===== src/rtl/mux_sel_arbiter_if.sv =====
// rtl/mux_sel_arbiter_if.sv - operand streams, output stage and debug counters of the select arbiter
interface mux_sel_arbiter_if #(
  parameter int WIDTH = 4,
  parameter int CNT_W = 8
);
  logic [WIDTH-1:0] a_data;
  logic             a_valid;
  logic             a_ready;
  logic [WIDTH-1:0] b_data;
  logic             b_valid;
  logic             b_ready;
  logic             sel;
  logic [WIDTH-1:0] f_data;
  logic             f_valid;
  logic             f_ready;
  logic [CNT_W-1:0] cnt_a;
  logic [CNT_W-1:0] cnt_b;

  // Arbiter side
  modport slave (
    input  a_data, a_valid, b_data, b_valid, f_ready,
    output a_ready, b_ready, sel, f_data, f_valid, cnt_a, cnt_b
  );

  // Sources and consumer side
  modport master (
    output a_data, a_valid, b_data, b_valid, f_ready,
    input  a_ready, b_ready, sel, f_data, f_valid, cnt_a, cnt_b
  );
endinterface


===== src/rtl/mux_sel_arbiter.sv =====
// rtl/mux_sel_arbiter.sv - round-robin 2:1 operand arbiter with registered mux select and output stage
module mux_sel_arbiter #(
  parameter int WIDTH = 4,
  parameter int CNT_W = 8
) (
  input logic            clk,
  input logic            rst,
  mux_sel_arbiter_if.slave bus
);
  logic [WIDTH-1:0] f_data_q;
  logic             f_valid_q;
  logic             sel_q;
  logic             last_a_q;
  logic [CNT_W-1:0] cnt_a_q;
  logic [CNT_W-1:0] cnt_b_q;

  logic load;
  logic grant_a;
  logic grant_b;

  // Readies depend only on valids, f_ready and state, never on operand data.
  always_comb begin
    load    = !f_valid_q || bus.f_ready;
    grant_a = 1'b0;
    grant_b = 1'b0;
    if (!rst && load) begin
      if (bus.a_valid && bus.b_valid) begin
        grant_a = !last_a_q;
        grant_b = last_a_q;
      end else begin
        grant_a = bus.a_valid;
        grant_b = bus.b_valid;
      end
    end
  end

  always_ff @(posedge clk) begin
    if (rst) begin
      f_data_q  <= '0;
      f_valid_q <= 1'b0;
      sel_q     <= 1'b0;
      last_a_q  <= 1'b0;
      cnt_a_q   <= '0;
      cnt_b_q   <= '0;
    end else if (load) begin
      if (grant_a) begin
        f_data_q  <= bus.a_data;
        sel_q     <= 1'b1;
        f_valid_q <= 1'b1;
        last_a_q  <= 1'b1;
        if (cnt_a_q != {CNT_W{1'b1}})
          cnt_a_q <= cnt_a_q + 1'b1;
      end else if (grant_b) begin
        f_data_q  <= bus.b_data;
        sel_q     <= 1'b0;
        f_valid_q <= 1'b1;
        last_a_q  <= 1'b0;
        if (cnt_b_q != {CNT_W{1'b1}})
          cnt_b_q <= cnt_b_q + 1'b1;
      end else begin
        // Nothing to load: stage empties, data/select keep their stale values.
        f_valid_q <= 1'b0;
      end
    end
  end

  assign bus.a_ready = grant_a;
  assign bus.b_ready = grant_b;
  assign bus.f_data  = f_data_q;
  assign bus.f_valid = f_valid_q;
  assign bus.sel     = sel_q;
  assign bus.cnt_a   = cnt_a_q;
  assign bus.cnt_b   = cnt_b_q;
endmodule


===== src/flat_wrapper.sv =====
// flat-port wrapper written by rule: the top's interface ports become plain ports
module mux_sel_arbiter_flat 
#(
  parameter int WIDTH = 4,
  parameter int CNT_W = 8
)
  (clk, rst, bus_a_data, bus_a_valid, bus_b_data, bus_b_valid, bus_f_ready, bus_a_ready, bus_b_ready, bus_sel, bus_f_data, bus_f_valid, bus_cnt_a, bus_cnt_b);
  mux_sel_arbiter_if #(.WIDTH(WIDTH), .CNT_W(CNT_W)) bus_i ();
  input logic clk;
  input logic rst;
  input wire logic [$bits(bus_i.a_data)-1:0] bus_a_data;
  input wire logic [$bits(bus_i.a_valid)-1:0] bus_a_valid;
  input wire logic [$bits(bus_i.b_data)-1:0] bus_b_data;
  input wire logic [$bits(bus_i.b_valid)-1:0] bus_b_valid;
  input wire logic [$bits(bus_i.f_ready)-1:0] bus_f_ready;
  output wire logic [$bits(bus_i.a_ready)-1:0] bus_a_ready;
  output wire logic [$bits(bus_i.b_ready)-1:0] bus_b_ready;
  output wire logic [$bits(bus_i.sel)-1:0] bus_sel;
  output wire logic [$bits(bus_i.f_data)-1:0] bus_f_data;
  output wire logic [$bits(bus_i.f_valid)-1:0] bus_f_valid;
  output wire logic [$bits(bus_i.cnt_a)-1:0] bus_cnt_a;
  output wire logic [$bits(bus_i.cnt_b)-1:0] bus_cnt_b;
  assign bus_i.a_data = bus_a_data;
  assign bus_i.a_valid = bus_a_valid;
  assign bus_i.b_data = bus_b_data;
  assign bus_i.b_valid = bus_b_valid;
  assign bus_i.f_ready = bus_f_ready;
  assign bus_a_ready = bus_i.a_ready;
  assign bus_b_ready = bus_i.b_ready;
  assign bus_sel = bus_i.sel;
  assign bus_f_data = bus_i.f_data;
  assign bus_f_valid = bus_i.f_valid;
  assign bus_cnt_a = bus_i.cnt_a;
  assign bus_cnt_b = bus_i.cnt_b;
  mux_sel_arbiter #(.WIDTH(WIDTH), .CNT_W(CNT_W)) u_core (.clk(clk), .rst(rst), .bus(bus_i));
endmodule

===== config.mk =====
export PLATFORM = asap7
export DESIGN_NAME = mux_sel_arbiter_flat
export DESIGN_NICKNAME = d
export VERILOG_FILES = /design/src/rtl/mux_sel_arbiter_if.sv /design/src/rtl/mux_sel_arbiter.sv /design/src/flat_wrapper.sv
export SDC_FILE = /design/constraint.sdc
export NUM_CORES = 1
export LEC_CHECK = 0
export BUFFER_PORTS_ARGS = -buffer_cell BUFx2_ASAP7_75t_R
export CORE_MARGIN = 2.5
export CORE_UTILIZATION = 57
export CORNER = BC
export CTS_CLUSTER_SIZE = 8
export DETAILED_ROUTE_END_ITERATION = 8
export PLACE_DENSITY = 0.86
export SETUP_SLACK_MARGIN = 10.0
export SLEW_MARGIN = 25
export SYNTH_ARGS = -nofsm -noshare
export SYNTH_HDL_FRONTEND = slang
export SYNTH_SLANG_ARGS = --single-unit

===== constraint.sdc =====
# times in ps, capacitances in fF
create_clock -name clk -period 520 [get_ports clk]
set_input_delay 78 -clock clk [delete_from_list [all_inputs] [get_ports clk]]
set_output_delay 78 -clock clk [all_outputs]
set_load 0.5 [all_outputs]

===== asap7_excerpts/config.mk =====
# Some lines of asap7/config.mk
# A value set with ?= is a default, which the design's own settings replace.
export DONT_USE_CELLS          = *x1p*_ASAP7* *xp*_ASAP7*
export DONT_USE_CELLS          += SDF* ICG*
export IO_PLACER_H             ?= M4
export IO_PLACER_V             ?= M5
export PLACE_DENSITY ?= 0.60
export MIN_ROUTING_LAYER       ?= M2
export MIN_CLK_ROUTING_LAYER   ?= M4
export MAX_ROUTING_LAYER       ?= M7

===== asap7_excerpts/tech.lef =====
# Some lines of asap7/lef/asap7_tech_1x_201209.lef
LAYER M1
  TYPE ROUTING ;
  DIRECTION VERTICAL ;
  PITCH 0.036 ;
  WIDTH 0.018 ;
END M1
LAYER M2
  TYPE ROUTING ;
  DIRECTION HORIZONTAL ;
  WIDTH 0.018 ;
  PITCH 0.045 0.036 ;
END M2
LAYER M3
  TYPE ROUTING ;
  DIRECTION VERTICAL ;
  PITCH 0.036 ;
  WIDTH 0.018 ;
END M3
LAYER M4
  TYPE ROUTING ;
  DIRECTION HORIZONTAL ;
  PITCH 0.048 ;
  WIDTH 0.024 ;
END M4
LAYER M5
  TYPE ROUTING ;
  DIRECTION VERTICAL ;
  PITCH 0.048 ;
  WIDTH 0.024 ;
END M5
LAYER M6
  TYPE ROUTING ;
  DIRECTION HORIZONTAL ;
  PITCH 0.064 ;
  WIDTH 0.032 ;
END M6
LAYER M7
  TYPE ROUTING ;
  DIRECTION VERTICAL ;
  PITCH 0.064 ;
  WIDTH 0.032 ;
  TYPE ROUTING ;
  DIRECTION VERTICAL ;
END M7
# Some lines of asap7/lef/asap7sc7p5t_28_R_1x_220121a.lef
SITE asap7sc7p5t
  CLASS CORE ;
  SIZE 0.054 BY 0.270 ;
END asap7sc7p5t

===== asap7_excerpts/setRC.tcl =====
# Some lines of asap7/setRC.tcl
# Resistance in kohm and capacitance in fF, per um of wire. Final timing uses extracted values instead.
set_layer_rc -layer M2 -resistance 4.62311E-02 -capacitance 1.84542E-01
set_layer_rc -layer M3 -resistance 3.63251E-02 -capacitance 1.53955E-01
set_layer_rc -layer M4 -resistance 2.03083E-02 -capacitance 1.89434E-01
set_layer_rc -layer M5 -resistance 1.93005E-02 -capacitance 1.71593E-01
set_layer_rc -layer M6 -resistance 1.18619E-02 -capacitance 1.76146E-01
set_layer_rc -layer M7 -resistance 1.25311E-02 -capacitance 1.47030E-01
set_wire_rc -signal -resistance 3.23151E-02 -capacitance 1.73323E-01
set_wire_rc -clock -resistance 5.13971E-02 -capacitance 1.44549E-01

===== asap7_excerpts/cells.lib =====
/* An excerpt, not the whole library; the values are those that the flow read. It holds, for a
   selection of cell families, the type with the most total area after synthesis of run 1. It also
   covers part of the worst setup path after synthesis of run 1. Some of that path's arcs have their
   delay table, in full. Units and nominal conditions, the same in each file, are given once. Other
   cells, attributes and tables are omitted. */
/* asap7/lib/NLDM/asap7sc7p5t_INVBUF_RVT_FF_nldm_220122.lib.gz */
library (asap7sc7p5t_INVBUF_RVT_FF_nldm_211120) {
  delay_model : table_lookup;
  capacitive_load_unit (1,ff);
  leakage_power_unit : "1pW";
  time_unit : "1ps";
  voltage_unit : "1V";
  input_threshold_pct_fall : 50;
  input_threshold_pct_rise : 50;
  nom_temperature : 0;
  nom_voltage : 0.77;
  output_threshold_pct_fall : 50;
  output_threshold_pct_rise : 50;
  slew_lower_threshold_pct_fall : 10;
  slew_lower_threshold_pct_rise : 10;
  slew_upper_threshold_pct_fall : 90;
  slew_upper_threshold_pct_rise : 90;
  operating_conditions (PVT_0P77V_0C) {
    process : 1;
    temperature : 0;
    voltage : 0.77;
  }
  lu_table_template (delay_template_7x7_x1) {
    variable_1 : input_net_transition;
    variable_2 : total_output_net_capacitance;
  }
  cell (BUFx3_ASAP7_75t_R) {
    area : 0.08748;
    pin (Y) {
      direction : output;
      function : "A";
      timing () {
        related_pin : "A";
        timing_sense : positive_unate;
        timing_type : combinational;
        cell_rise (delay_template_7x7_x1) {
          index_1 ("5, 10, 20, 40, 80, 160, 320");
          index_2 ("1.44, 2.88, 5.76, 11.52, 23.04, 46.08, 92.16");
          values ( \
            "11.5991, 13.2707, 16.1685, 21.4832, 31.7658, 52.1587, 92.8633", \
            "13.1278, 14.7776, 17.6644, 22.9715, 33.2555, 53.6453, 94.3518", \
            "15.8255, 17.495, 20.3944, 25.6585, 35.9459, 56.3511, 97.0527", \
            "19.397, 21.1285, 24.0605, 29.4169, 39.6587, 60.0748, 100.767", \
            "24.01, 25.8579, 28.8689, 34.2457, 44.549, 64.9698, 105.804", \
            "29.7434, 31.8028, 35.0564, 40.4207, 50.6544, 71.1613, 111.883", \
            "36.184, 38.5544, 42.1955, 48.0169, 58.3653, 78.6883, 119.356" \
          );
        }
      }
    }
    pin (A) {
      direction : input;
      capacitance : 0.693513;
    }
  }
  cell (INVx1_ASAP7_75t_R) {
    area : 0.04374;
    leakage_power () {
      value : 32.6162;
    }
    pin (Y) {
      direction : output;
      function : "!A";
    }
    pin (A) {
      direction : input;
      capacitance : 0.683716;
    }
  }
}
/* asap7/lib/NLDM/asap7sc7p5t_OA_RVT_FF_nldm_211120.lib.gz */
library (asap7sc7p5t_OA_RVT_FF_nldm_211120) {
  cell (OA211x2_ASAP7_75t_R) {
    area : 0.11664;
    leakage_power () {
      value : 109.87;
    }
    pin (Y) {
      direction : output;
      function : "(A1 * B * C) + (A2 * B * C)";
    }
    pin (A1) {
      direction : input;
      capacitance : 0.541166;
    }
    pin (A2) {
      direction : input;
      capacitance : 0.570419;
    }
    pin (B) {
      direction : input;
      capacitance : 0.437017;
    }
    pin (C) {
      direction : input;
      capacitance : 0.447261;
    }
  }
}
/* asap7/lib/NLDM/asap7sc7p5t_SIMPLE_RVT_FF_nldm_211120.lib.gz */
library (asap7sc7p5t_SIMPLE_RVT_FF_nldm_250407) {
  lu_table_template (delay_template_7x7) {
    variable_1 : input_net_transition;
    variable_2 : total_output_net_capacitance;
  }
  cell (AND2x2_ASAP7_75t_R) {
    area : 0.08748;
    pin (Y) {
      direction : output;
      function : "(A * B)";
      timing () {
        related_pin : "A";
        timing_sense : positive_unate;
        timing_type : combinational;
        cell_fall (delay_template_7x7) {
          index_1 ("5, 10, 20, 40, 80, 160, 320");
          index_2 ("1.44, 2.88, 5.76, 11.52, 23.04, 46.08, 92.16");
          values ( \
            "14.7889, 17.0451, 20.8803, 27.86, 41.3652, 68.1907, 121.715", \
            "16.4898, 18.7461, 22.5859, 29.5735, 43.0813, 69.8785, 123.438", \
            "19.8157, 22.0731, 25.917, 32.9184, 46.4411, 73.2667, 126.787", \
            "25.0816, 27.4386, 31.3662, 38.4146, 51.9648, 78.7589, 132.277", \
            "32.54, 35.0937, 39.1746, 46.3279, 59.9448, 86.7175, 140.217", \
            "43.3031, 46.1448, 50.5439, 57.8752, 71.442, 98.2539, 151.8", \
            "59.4116, 62.6412, 67.507, 75.2738, 89.032, 115.719, 169.205" \
          );
        }
      }
    }
    pin (A) {
      direction : input;
      capacitance : 0.565527;
    }
    pin (B) {
      direction : input;
      capacitance : 0.577011;
    }
  }
  cell (AND5x1_ASAP7_75t_R) {
    area : 0.11664;
    cell_leakage_power : 56.8964;
    leakage_power () {
      value : 56.8964;
    }
    pin (Y) {
      direction : output;
      function : "(A * B * C * D * E)";
    }
    pin (A) {
      direction : input;
      capacitance : 0.565781;
    }
    pin (B) {
      direction : input;
      capacitance : 0.521039;
    }
    pin (C) {
      direction : input;
      capacitance : 0.519626;
    }
    pin (D) {
      direction : input;
      capacitance : 0.519304;
    }
    pin (E) {
      direction : input;
      capacitance : 0.560405;
    }
  }
  cell (NAND2x1_ASAP7_75t_R) {
    area : 0.08748;
    pin (Y) {
      direction : output;
      function : "(!A) + (!B)";
      timing () {
        related_pin : "A";
        timing_sense : negative_unate;
        timing_type : combinational;
        cell_rise (delay_template_7x7) {
          index_1 ("5, 10, 20, 40, 80, 160, 320");
          index_2 ("0.72, 1.44, 2.88, 5.76, 11.52, 23.04, 46.08");
          values ( \
            "7.75494, 9.7572, 13.6493, 21.2951, 36.4812, 66.7706, 127.311", \
            "9.39398, 11.4082, 15.3268, 23.0008, 38.2052, 68.507, 129.047", \
            "12.2943, 14.6909, 18.764, 26.4519, 41.6977, 72.0438, 132.584", \
            "16.4925, 19.5726, 24.8797, 33.49, 48.736, 79.0879, 139.679", \
            "22.6271, 26.6672, 33.6571, 44.9163, 62.784, 93.2773, 153.858", \
            "31.9254, 37.2873, 46.4897, 61.2265, 84.8613, 121.191, 182.38", \
            "47.13, 54.009, 65.6682, 85.2453, 116.418, 164.373, 238.201" \
          );
        }
      }
    }
    pin (A) {
      direction : input;
      capacitance : 1.07898;
    }
    pin (B) {
      direction : input;
      capacitance : 1.08055;
    }
  }
  cell (NOR2x1_ASAP7_75t_R) {
    area : 0.08748;
    cell_leakage_power : 45.8729;
    leakage_power () {
      value : 45.8729;
    }
    pin (Y) {
      direction : output;
      function : "(!A * !B)";
    }
    pin (A) {
      direction : input;
      capacitance : 1.08944;
    }
    pin (B) {
      direction : input;
      capacitance : 1.10419;
    }
  }
}
/* asap7/lib/NLDM/asap7sc7p5t_SEQ_RVT_FF_nldm_220123.lib */
library (asap7sc7p5t_SEQ_RVT_FF_nldm_220123) {
  cell (DFFHQNx1_ASAP7_75t_R) {
    area : 0.2916;
    leakage_power () {
      value : 150.698;
    }
    pin (QN) {
      direction : output;
      function : "IQN";
    }
    pin (CLK) {
      direction : input;
      capacitance : 0.52201;
    }
    pin (D) {
      direction : input;
      capacitance : 0.62135;
    }
    ff (IQN,IQNN) {
      clocked_on : "CLK";
      next_state : "!D";
    }
  }
}

# After elaboration in Yosys (flattened, before gate mapping)
# Cells that the tools add are included.
[totals]
regBits = 22
latchBits = 0
ramBits = 0
romBits = 0
inputBits = 13
out_inout_bits = 24
word_cells = 30
memories = 0
[classes]
addsub = 2
multipliers = 0
div_mod_pow = 0
n_lt_le_gt_ge = 0
eq_ne = 2
shift = 0
n_mux = 10
bitwise = 1
n_reduce_logical = 10
[op_table]
columns = ["op", "count"]
rows = [
  ["$add A8 B1 Y8 const B", 2],
  ["$ne A8 B8 Y1 const B", 2],
  ["$mux W1", 8],
  ["$mux W4", 2],
  ["$reduce_and A4 Y1", 1],
  ["$logic_not A1 Y1", 3],
  ["$reduce_and A3 Y1", 1],
  ["$logic_and A1 B1 Y1", 2],
  ["$reduce_and A2 Y1", 1],
  ["$reduce_bool A2 Y1", 1],
  ["$logic_or A1 B1 Y1", 1],
  ["$not A1 Y1", 1],
]

# Depth between registers and ports, before layout
# Gate-level depths: netlist of run 1.
[logic_depth]
word_depth = 6
depth_mapped = 6
mapped_depth_nobuf = 4

# Worst setup path after synthesis of run 1
# Ideal clock, no wire load.
[synth_timing]
path_kind = "input port to output port"
start = "in rst"
end = "out bus_a_ready"
t_arrival_ps = 176.4
required_ps = 442.0
setup_slack_ps = 265.6
cell_stages = 6
n_path_buf = 2
cell_sequence = "BUFx3 -> INVx1 -> AND2x2 -> BUFx2 -> NAND2x1 -> INVx1"
[synth_via]
elab_chain_cells = 3
[synth_rtl]
columns = ["item", "line", "text"]
rows = [
  ["from (decl)", "flat_wrapper.sv:10", "input logic rst;"],
  ["$logic_not A1 Y1", "mux_sel_arbiter.sv:26", "if (!rst && load) begin"],
  ["$logic_and A1 B1 Y1", "mux_sel_arbiter.sv:26", ""],
  ["$mux W1", "mux_sel_arbiter.sv:26", ""],
  ["to (decl)", "flat_wrapper.sv:16", "output wire logic [$bits(bus_i.a_ready)-1:0] bus_a_ready;"],
]
# Every way passes these cells.

# Worst setup path in the final report of run 1
# Same ends and word-level chain as after synthesis.

# Use of the excerpt's cells after synthesis of run 1
[synth_cell_usage]
columns = ["lib_cell", "count", "total_area_um2"]
rows = [
  ["DFFHQNx1", 22, 6.415],
  ["INVx1", 28, 1.225],
  ["AND5x1", 10, 1.166],
  ["NOR2x1", 11, 0.962],
  ["OA211x2", 8, 0.933],
  ["AND2x2", 5, 0.437],
  ["NAND2x1", 3, 0.262],
  ["BUFx3", 2, 0.175],
  ["types not in the excerpt (19)", 59, 6.503],
  ["total", 148, 18.079],
]

# Worst setup path after synthesis of run 1, arc by arc
# Ideal clock, no wire load.
[synth_path_start]
path_kind = "input port to output port"
input_arrival_ps = 78.0
[synth_path_arcs]
columns = ["lib_cell", "pins", "edge_in_out", "in_slew_ps", "fanout", "load_fF", "arc_delay_ps"]
rows = [
  ["BUFx3", "A -> Y", "rise -> rise", 0.0, 10, 10.25, 18.8],
  ["INVx1", "A -> Y", "rise -> fall", 23.4, 4, 2.15, 12.8],
  ["AND2x2", "A -> Y", "fall -> fall", 15.9, 3, 1.63, 18.7],
  ["BUFx2", "A -> Y", "fall -> fall", 7.8, 10, 7.05, 21.9],
  ["NAND2x1", "A -> Y", "fall -> rise", 20.4, 5, 2.96, 19.1],
  ["INVx1", "A -> Y", "rise -> fall", 24.7, 1, 0.50, 7.0],
]
[synth_capture]
t_arrival_ps = 176.4
required_ps = 442.0
setup_slack_ps = 265.6

==> results of run 1 <==
[power breakdown]
part / switching [mW] / leakage [nW] / total, mW / internal [mW]
clock network: 0.0193 / 0.130 / 0.0272 / 0.00793
registers: 0.00205 / 3.60 / 0.0683 / 0.0662
logic: 0.0109 / 8.83 / 0.0204 / 0.00948
[logic make-up after synthesis]
group / share of synthesized area, %
AOI/OAI and AO/OA: 21.5
DFF: 35.5
buffers and inverters: 9.35
and+or+nand+nor: 33.7
[through the flow]
stage               hold WS (ps)  std cells  utilization [%]
finish                      42.3        221             72.0
detailed placement          41.0        218             71.3
CTS                         42.3        221             72.0
floorplan                   38.9        148                -
global placement            41.3        218             71.3
global route                44.1        221             72.0
[final timing paths]
check	cells past startpoint	to	slack (ps)
hold / removal	1	u_core.bus.cnt_a[7]$_SDFFE_PP0P_	42
hold reg to reg	1	u_core.bus.cnt_a[7]$_SDFFE_PP0P_	42
setup / recovery	6	bus_a_ready	195
setup reg to reg	4	u_core.bus.cnt_a[6]$_SDFFE_PP0P_	328
[area by class of cell]
type / instances / area (sq um)
inverters: 28 / 1.22
fillers: 156 / 8.41
well taps: 40 / 1.17
clock buffers: 3 / 0.219
multi-input cells: 92 / 9.97
flip-flops and latches: 22 / 6.42
repair buffers: 36 / 2.62
[cell usage in the layout (no fill, tap or decap), types with 5 or more instances in the layout]
master    instances
OA211x2           8
AND2x2            5
AND5x1           10
AO21x1            6
AND3x1            5
DFFHQNx1         22
OR3x1             7
OR4x1             8
INVx1            28
BUFx2            39
NOR2x1           11
[critical path, delay by kind of cell]
kind	cells	cell delay [ps]
buffers and inverters	4	96
and+or+nand+nor	2	68
[state kept, by name (all words and copies together), names as in the netlist]
signal and count:
u_core.bus.cnt_a 8, u_core.bus.cnt_b 8, u_core.bus.f_data 4, u_core.bus.sel 1, u_core.bus.f_valid 1
[metal layers]
layer,vias to the layer above,wire length [microns]
M1,601,-
M2,789,141
M3,107,197
M4,20,67
M5,0,16
M6,0,0
M7,-,0
==> flow_metrics.py, run 1 <==
metrics = {
    "grt": {
        "use_m3_pct": 8.97,
        "grt_use_m2_pct": 8.97,
        "track_usage_pct": 4.66,
        "grt_max_degree": 23,
        "grt_first_pass_wirelength_microns": 684,
        "grt_pass1_vias": 1414,
        "gr-total-overflow": 0,
        "busiest_layer": "M3",
        "m4_usage_pct": 3.77,
    },
    "job": {
        "maxCapViolations": 0,
    },
    "critical_path": {
        "slowest_delay_ps": 49,
        "cp-start-kind": "primary input",
        "worstPathRequired_ps": 442,
        "crit_start": "rst",
        "crit_slowest_cell": "INVx1",
        "r2r_start": "u_core.bus.cnt_a[1]$_SDFFE_PP0P_",
        "path_class": "primary input to output port",
        "crit_arrival_ps": 247,
        "path_cells": "BUFx2 > INVx1 > AND2x2 > NAND2x1 > INVx1 > BUFx2",
        "crit_path_max_fanout": 22,
        "cp-end-kind": "output port",
    },
    "sta": {
        "max_slew_margin_pct": 68.7,
        "setup_viol": 0,
        "drv_slew": 0,
        "fin_crit_sh_pct": 62.4,
        "timing.fmax_mhz": 3080,
        "fin_ws_ps": 195,
        "tightest_slew_ps": 100,
        "hold_viol": 0,
        "tns_ps": 0,
        "rsz0062_at_grt": "false",
        "period_needed_ps": 325,
        "skew_ps": 2.71,
    },
    "clock_network": {
        "cts_tree": "built",
        "cts.clk_slew.worst_paths_ps": 26,
        "cts_inserted_buffers": 3,
        "postCtsSetupRepairBufs": 0,
        "htreeDepth": 1,
        "ctsHoldBuffers": 0,
        "cts.sinks": 22,
        "insertion_delay_ps": 35,
        "cts.repair.resized": 0,
        "cts_root_buf": "BUFx2",
        "cts_buffer_depth": 2,
    },
    "yosys": {
        "ys_seq_area_share_pct": 35.5,
        "yosys.area.top_type": "DFFHQNx1",
        "netlist_area_sq_um": 18.1,
        "yosysUniqueCellTypes": 27,
        "yosys-top-cells-count": "28 x INVx1, 22 x DFFHQNx1, 11 x NOR2x1",
        "netlist.area_leader.share_pct": 35.5,
        "synth_area_leaders": "DFFHQNx1 35%, INVx1 6.8%, AND5x1 6.5%",
        "synthArstFlopShare_pct": 0,
        "synth_cells": 148,
        "synth.net_count": 161,
        "synth_most_common_cell": "INVx1",
        "ys_warn_count": 1,
        "synth_area_per_cell_sq_um": 0.122,
        "yosys_register_bits": 22,
        "synthFlopType": "DFFHQNx1",
    },
    "power": {
        "total_power_mw": 0.116,
        "ir_worst_vdd_mv": 3.65,
        "p_leak_nw": 12.6,
        "powerDensity_nw_per_um2": 5360,
    },
    "drt": {
        "routed_wl_microns": 422,
        "wire_per_inst_microns": 1.91,
        "drtAntennaViolNets": 0,
        "dr.pass1.iters": 3,
        "routed_via_density": 6.86,
        "remaining_drc_errors": 0,
        "drtIter0Drc": 81,
        "vias": 1517,
    },
    "floorplanning": {
        "coreArea_sq_um": 30.0,
        "start_util_pct": 60.2,
        "dieArea_sq_um": 113,
        "die_x_microns": 10.6,
        "io_pins": 37,
        "die-height_microns": 10.6,
        "rows": 20,
    },
    "cells_and_area": {
        "drive_above_1_share_pct": 35.9,
        "final_area_sq_um": 21.6,
        "fin_nets": 196,
        "areaGrowthSynthToFinish_pct": 19.6,
        "n_antenna_cell": 0,
    },
    "min_path": {
        "hp-start": "u_core.bus.cnt_a[7]$_SDFFE_PP0P_",
        "min_path_type": "register to register",
    },
    "placed_design": {
        "gp_congestion": 0.483,
        "port_buffers": 36,
        "dp_slack_ps": 198,
        "dpl.hpwl_microns": 337,
        "place_area_sq_um": 21.4,
    },
    "run_status": {
        "status": "finished, final reports clean",
    },
}
(Power assumes the default switching activity.)
==> inputs of run 2 (changes only) <==
--- a/config.mk
+++ b/config.mk
@@ -7,11 +7,11 @@
 export LEC_CHECK = 0
 export BUFFER_PORTS_ARGS = -buffer_cell BUFx2_ASAP7_75t_R
 export CORE_MARGIN = 2.5
-export CORE_UTILIZATION = 57
+export CORE_UTILIZATION = 53
 export CORNER = BC
 export CTS_CLUSTER_SIZE = 8
 export DETAILED_ROUTE_END_ITERATION = 8
-export PLACE_DENSITY = 0.86
+export PLACE_DENSITY = 0.81
 export SETUP_SLACK_MARGIN = 10.0
 export SLEW_MARGIN = 25
 export SYNTH_ARGS = -nofsm -noshare
==> constraint.sdc (replaced) <==
# times in ps, capacitances in fF
create_clock -name clk -period 340 [get_ports clk]
set_input_delay 51 -clock clk [delete_from_list [all_inputs] [get_ports clk]]
set_output_delay 51 -clock clk [all_outputs]
set_load 0.5 [all_outputs]
==> flow_metrics.py, run 2 (same netlist as run 1, synthesis figures left out) <==
metrics = {
    "run_status": {
        "status": "finished, final reports clean",
    },
    "sta": {
        "max_slew_margin_pct": 76.0,
        "skew_ps": 2.99,
        "tns_ps": 0,
        "rsz0062_at_grt": "false",
        "tightest_slew_ps": 76.7,
        "period_needed_ps": 247,
        "hold_viol": 0,
        "fin_crit_sh_pct": 72.6,
        "timing.fmax_mhz": 4050,
        "drv_slew": 0,
        "setup_viol": 0,
    },
    "floorplanning": {
        "die-height_microns": 10.8,
        "coreArea_sq_um": 31.2,
        "start_util_pct": 57.9,
        "dieArea_sq_um": 118,
        "rows": 20,
        "io_pins": 37,
        "die_x_microns": 10.8,
    },
    "drt": {
        "vias": 1505,
        "wire_per_inst_microns": 1.84,
        "routed_wl_microns": 411,
        "drtIter0Drc": 67,
        "routed_via_density": 6.75,
        "remaining_drc_errors": 0,
        "drtAntennaViolNets": 0,
        "dr.pass1.iters": 4,
    },
    "grt": {
        "grt_pass1_vias": 1363,
        "busiest_layer": "M2",
        "grt_max_degree": 22,
        "gr-total-overflow": 0,
        "track_usage_pct": 4.14,
        "m4_usage_pct": 2.13,
        "use_m3_pct": 6.88,
        "grt_use_m2_pct": 9.76,
        "grt_first_pass_wirelength_microns": 654,
    },
    "clock_network": {
        "postCtsSetupRepairBufs": 0,
        "cts.sinks": 22,
        "cts.repair.resized": 0,
        "cts_root_buf": "BUFx2",
        "cts_inserted_buffers": 3,
        "insertion_delay_ps": 36,
        "cts.clk_slew.worst_paths_ps": 29,
        "cts_tree": "built",
        "htreeDepth": 1,
        "ctsHoldBuffers": 0,
        "cts_buffer_depth": 2,
    },
    "cells_and_area": {
        "final_common_cell": "BUFx2",
        "final_cells": 223,
        "drive_above_1_share_pct": 36.6,
        "n_antenna_cell": 0,
        "areaGrowthSynthToFinish_pct": 20.5,
        "fin_nets": 197,
        "layout_common_cells": "39 x BUFx2, 28 x INVx1, 22 x DFFHQNx1",
    },
    "critical_path": {
        "crit_arrival_ps": 196,
        "cp-end-kind": "output port",
        "worstPathRequired_ps": 289,
        "crit_path_max_fanout": 14,
        "path_class": "register to output port",
        "cp-start-kind": "register",
    },
    "placed_design": {
        "dpl.cell_count": 219,
        "port_buffers": 36,
        "gp_congestion": 0.482,
        "dpl.hpwl_microns": 327,
    },
    "job": {
        "maxCapViolations": 0,
    },
    "min_path": {
        "min_path_type": "primary input to register",
    },
    "power": {
        "powerDensity_nw_per_um2": 8320,
        "ir_worst_vdd_mv": 4.37,
        "total_power_mw": 0.181,
        "p_leak_nw": 12.7,
    },
}
==> run 2: cell types whose count changed in the layout (fill, tap and decap cells not counted), sizes merged <==
cell,before,now
BUF,39,40
INV,28,29
==> run 2: metal layers <==
layer	up-vias	routed length, microns	share of wire (%)
M7	-	0	0
M6	0	0	0
M5	0	18	4.4
M4	19	50	12
M3	115	176	43
M2	767	165	40
M1	604	-	-
==> run 2: path summary, 6_finish.rpt <==
path                                                        from                                to  slack, ps  cells past startpoint
worst max-delay path                 u_core.bus.sel$_SDFFE_PP0P_                       bus_b_ready         93                      4
worst min-delay path                                         rst  u_core.bus.cnt_a[7]$_SDFFE_PP0P_         31                      2
worst max register to register       u_core.bus.sel$_SDFFE_PP0P_  u_core.bus.cnt_b[6]$_SDFFE_PP0P_        149                      4
worst min register to register  u_core.bus.cnt_a[7]$_SDFFE_PP0P_  u_core.bus.cnt_a[7]$_SDFFE_PP0P_         42                      1
==> run 2: metrics by stage <==
| stage | hold WS, ps | cell area [sq um] | setup WS [ps] | util, % |
|---|---|---|---|---|
| global placement | 40.2 | 21.5 | 121 | 68.9 |
| detailed placement | 40.9 | 21.5 | 119 | 68.9 |
| floorplan | 38.9 | 18.1 | 140 | - |
| finish | 30.8 | 21.8 | 93.2 | 69.8 |
| CTS | 30.3 | 21.8 | 91.3 | 69.8 |
| global route | 30.7 | 21.8 | 83.7 | 69.8 |
==> run 2: area by class of cell <==
| type | instances | area [sq um] |
|---|---|---|
| clock buffer | 3 | 0.219 |
| clock inverter | 1 | 0.0729 |
| fill | 179 | 9.42 |
| inverter | 28 | 1.22 |
| multi-input combinational | 92 | 9.97 |
| sequential | 22 | 6.42 |
| tap | 40 | 1.17 |
| timing repair buffer | 37 | 2.71 |
==> run 2: report_power, final <==
group | total (mW) | switching, mW | internal (mW)
logic | 0.0313 | 0.0165 | 0.0147
clock network | 0.0456 | 0.0318 | 0.0138
registers | 0.104 | 0.00308 | 0.101
==> run 2: worst max-delay path: stages, from the launching register on <==
cell and delay, ps:
DFFHQNx1 52, AND2x2 22, OR4x1 56, INVx1 14, BUFx2 15
==> inputs of run 3 (changes only) <==
--- a/config.mk
+++ b/config.mk
@@ -5,13 +5,14 @@
 export SDC_FILE = /design/constraint.sdc
 export NUM_CORES = 1
 export LEC_CHECK = 0
+export ABC_AREA = 1
 export BUFFER_PORTS_ARGS = -buffer_cell BUFx2_ASAP7_75t_R
 export CORE_MARGIN = 2.5
-export CORE_UTILIZATION = 53
+export CORE_UTILIZATION = 49
 export CORNER = BC
 export CTS_CLUSTER_SIZE = 8
 export DETAILED_ROUTE_END_ITERATION = 8
-export PLACE_DENSITY = 0.81
+export PLACE_DENSITY = 0.77
 export SETUP_SLACK_MARGIN = 10.0
 export SLEW_MARGIN = 25
 export SYNTH_ARGS = -nofsm -noshare
==> constraint.sdc (replaced) <==
# times in ps, capacitances in fF
create_clock -name clk -period 209 [get_ports clk]
set_input_delay 31.35 -clock clk [delete_from_list [all_inputs] [get_ports clk]]
set_output_delay 31.35 -clock clk [all_outputs]
set_load 0.5 [all_outputs]
==> flow_metrics.py, run 3 <==
metrics = {
    "floorplanning": {
        "rows": 23,
        "die-height_microns": 11.6,
        "die_x_microns": 11.6,
        "start_util_pct": 52.7,
        "coreArea_sq_um": 40.6,
        "dieArea_sq_um": 135,
        "io_pins": 37,
    },
    "clock_network": {
        "cts.sinks": 22,
        "cts_root_buf": "BUFx2",
        "cts_tree": "built",
        "cts_buffer_depth": 2,
        "htreeDepth": 1,
        "cts.clk_slew.worst_paths_ps": 28,
        "cts_inserted_buffers": 3,
        "insertion_delay_ps": 36,
    },
    "sta": {
        "hold_viol": 0,
        "max_slew_margin_pct": 88.3,
        "drv_slew": 0,
        "period_needed_ps": 190,
        "fin_crit_sh_pct": 91.1,
        "skew_ps": 2.52,
        "rsz0062_at_grt": "false",
        "timing.fmax_mhz": 5250,
        "tightest_slew_ps": 37.4,
        "setup_viol": 0,
        "tns_ps": 0,
    },
    "cells_and_area": {
        "fillers": 219,
        "drive_above_1_share_pct": 34.9,
        "areaGrowthSynthToFinish_pct": 20.1,
        "n_antenna_cell": 0,
        "fin_nets": 232,
        "layout_common_cells": "39 x BUFx2, 31 x INVx1, 23 x NOR2x1",
        "final_common_cell": "BUFx2",
    },
    "critical_path": {
        "worstPathRequired_ps": 178,
        "crit_start": "u_core.bus.f_valid$_SDFFE_PP0P_",
        "reg2reg_slack_ps": 36,
        "cp-start-kind": "register",
        "crit_end": "bus_b_ready",
        "path_class": "register to output port",
        "crit_arrival_ps": 159,
        "r2r_start": "u_core.bus.f_valid$_SDFFE_PP0P_",
        "crit_path_max_fanout": 7,
        "reg2reg_depth": 8,
        "worstReg2RegEnd": "u_core.bus.f_data[0]$_SDFFE_PP0P_",
        "cp-end-kind": "output port",
    },
    "drt": {
        "drtIter0Drc": 17,
        "drtAntennaViolNets": 0,
        "wire_per_inst_microns": 1.65,
        "routed_wl_microns": 436,
        "routed_via_density": 5.63,
        "dr.pass1.iters": 2,
        "vias": 1486,
        "remaining_drc_errors": 0,
    },
    "yosys": {
        "netlist.area_leader.share_pct": 30.0,
        "synth.net_count": 190,
        "synth_area_leaders": "DFFHQNx1 30%, OAI21x1 11%, AOI21x1 10%",
        "synth_area_per_cell_sq_um": 0.121,
        "yosys_register_bits": 22,
        "yosysUniqueCellTypes": 21,
        "ys_warn_count": 1,
        "ys_seq_area_share_pct": 30.0,
        "synth_cells": 177,
        "yosys-top-cells-count": "31 x INVx1, 23 x NOR2x1, 22 x DFFHQNx1",
        "synth_most_common_cell": "INVx1",
        "synthFlopType": "DFFHQNx1",
        "netlist_area_sq_um": 21.4,
        "yosys.area.top_type": "DFFHQNx1",
        "synthArstFlopShare_pct": 0,
    },
    "grt": {
        "grt_first_pass_wirelength_microns": 703,
        "grt_pass1_vias": 1559,
        "track_usage_pct": 4.03,
        "grt_max_degree": 13,
        "gr-total-overflow": 0,
    },
    "run_status": {
        "status": "finished, final reports clean",
    },
    "power": {
        "ir_worst_vdd_mv": 4.60,
        "p_leak_nw": 15.0,
        "powerDensity_nw_per_um2": 12600,
        "total_power_mw": 0.324,
    },
    "placed_design": {
        "dpl.hpwl_microns": 380,
        "port_buffers": 36,
        "gp_congestion": 0.523,
    },
    "min_path": {
        "min_path_type": "primary input to register",
    },
    "job": {
        "maxCapViolations": 0,
    },
}
==> run 3: cell types whose count changed after synthesis, moves of 4 or more <==
cell	change
NAND2x1	+18
AOI21x1	+17
OAI21x1	+17
NOR2x1	+12
NOR2x2	+11
AND5x1	-10
OA211x2	-8
OR4x1	-8
OR3x1	-7
XOR2x2	+6
AO21x1	-5
AO221x1	-4
==> run 3: cells by family after synthesis <==
family / after synthesis / share of synthesized area [%]
AO/OA/AOI/OAI: 42 / 22.7
AND/OR/NAND/NOR: 69 / 33.3
flip-flops: 22 / 30.0
XOR/XNOR: 6 / 4.50
buffers and inverters: 38 / 9.48
==> run 3: worst max-delay path, cell delays in order, from the launching register on <==
cell and delay, ps:
DFFHQNx1 48, NOR2x2 13, NOR2x2 14, NAND2x2 17
INVx4 12, BUFx2 17
==> run 3: area by class of cell <==
| class | count | area, sq um | area share, % |
|---|---|---|---|
| inverters | 35 | 1.66 | 6.47 |
| multi-input cells | 117 | 12.9 | 50.4 |
| clock buffers | 4 | 0.335 | 1.31 |
| repair buffers | 40 | 2.97 | 11.6 |
| flip-flops and latches | 22 | 6.43 | 25.0 |
| well taps | 46 | 1.34 | 5.22 |
==> run 3: worst min-delay path by stage <==
stage	cells past startpoint	slack [ps]	to	start
floorplan	1	39	u_core.bus.cnt_a[7]$_SDFFE_PP0P_	u_core.bus.cnt_a[7]$_SDFFE_PP0P_
global placement	1	40	u_core.bus.cnt_a[7]$_SDFFE_PP0P_	u_core.bus.cnt_a[7]$_SDFFE_PP0P_
detailed placement	1	41	u_core.bus.cnt_a[7]$_SDFFE_PP0P_	u_core.bus.cnt_a[7]$_SDFFE_PP0P_
CTS	2	11	u_core.bus.cnt_a[7]$_SDFFE_PP0P_	rst
global route	2	11	u_core.bus.cnt_a[5]$_SDFFE_PP0P_	rst
finish	2	11	u_core.bus.cnt_a[7]$_SDFFE_PP0P_	rst
==> run 3: per-stage QoR <==
stage / setup slack, ps / area, sq um / util, % / hold slack [ps] / std cells
floorplan: 45.9 / 21.4 / - / 38.9 / 177
global placement: 36.0 / 25.2 / 62.0 / 40.2 / 258
detailed placement: 34.5 / 25.2 / 62.0 / 41.3 / 258
CTS: 20.0 / 25.7 / 63.3 / 10.8 / 264
global route: 14.3 / 25.7 / 63.3 / 11.5 / 264
finish: 18.7 / 25.7 / 63.3 / 10.8 / 264
==> run 3: where the power goes <==
part / leakage [nW] / total (mW) / switching (mW) / internal (mW)
registers: 3.64 / 0.171 / 0.00558 / 0.166
clock network: 0.217 / 0.0826 / 0.0515 / 0.0311
logic: 11.1 / 0.0701 / 0.0427 / 0.0273
==> run 3: timing repair <==
action                     CTS  global route
hold endpoints to repair     0             0
hold buffers                 0             0
setup buffers                2             0
gates resized for setup      1             0
setup endpoints to repair    1             0
==> run 3: routing by layer <==
layer	global-route usage, %	up-vias	routed length, microns
M7	0	-	0
M6	0	0	0
M5	1.95	0	34
M4	2.03	28	42
M3	9.36	85	231
M2	6.18	751	127
M1	-	622	-
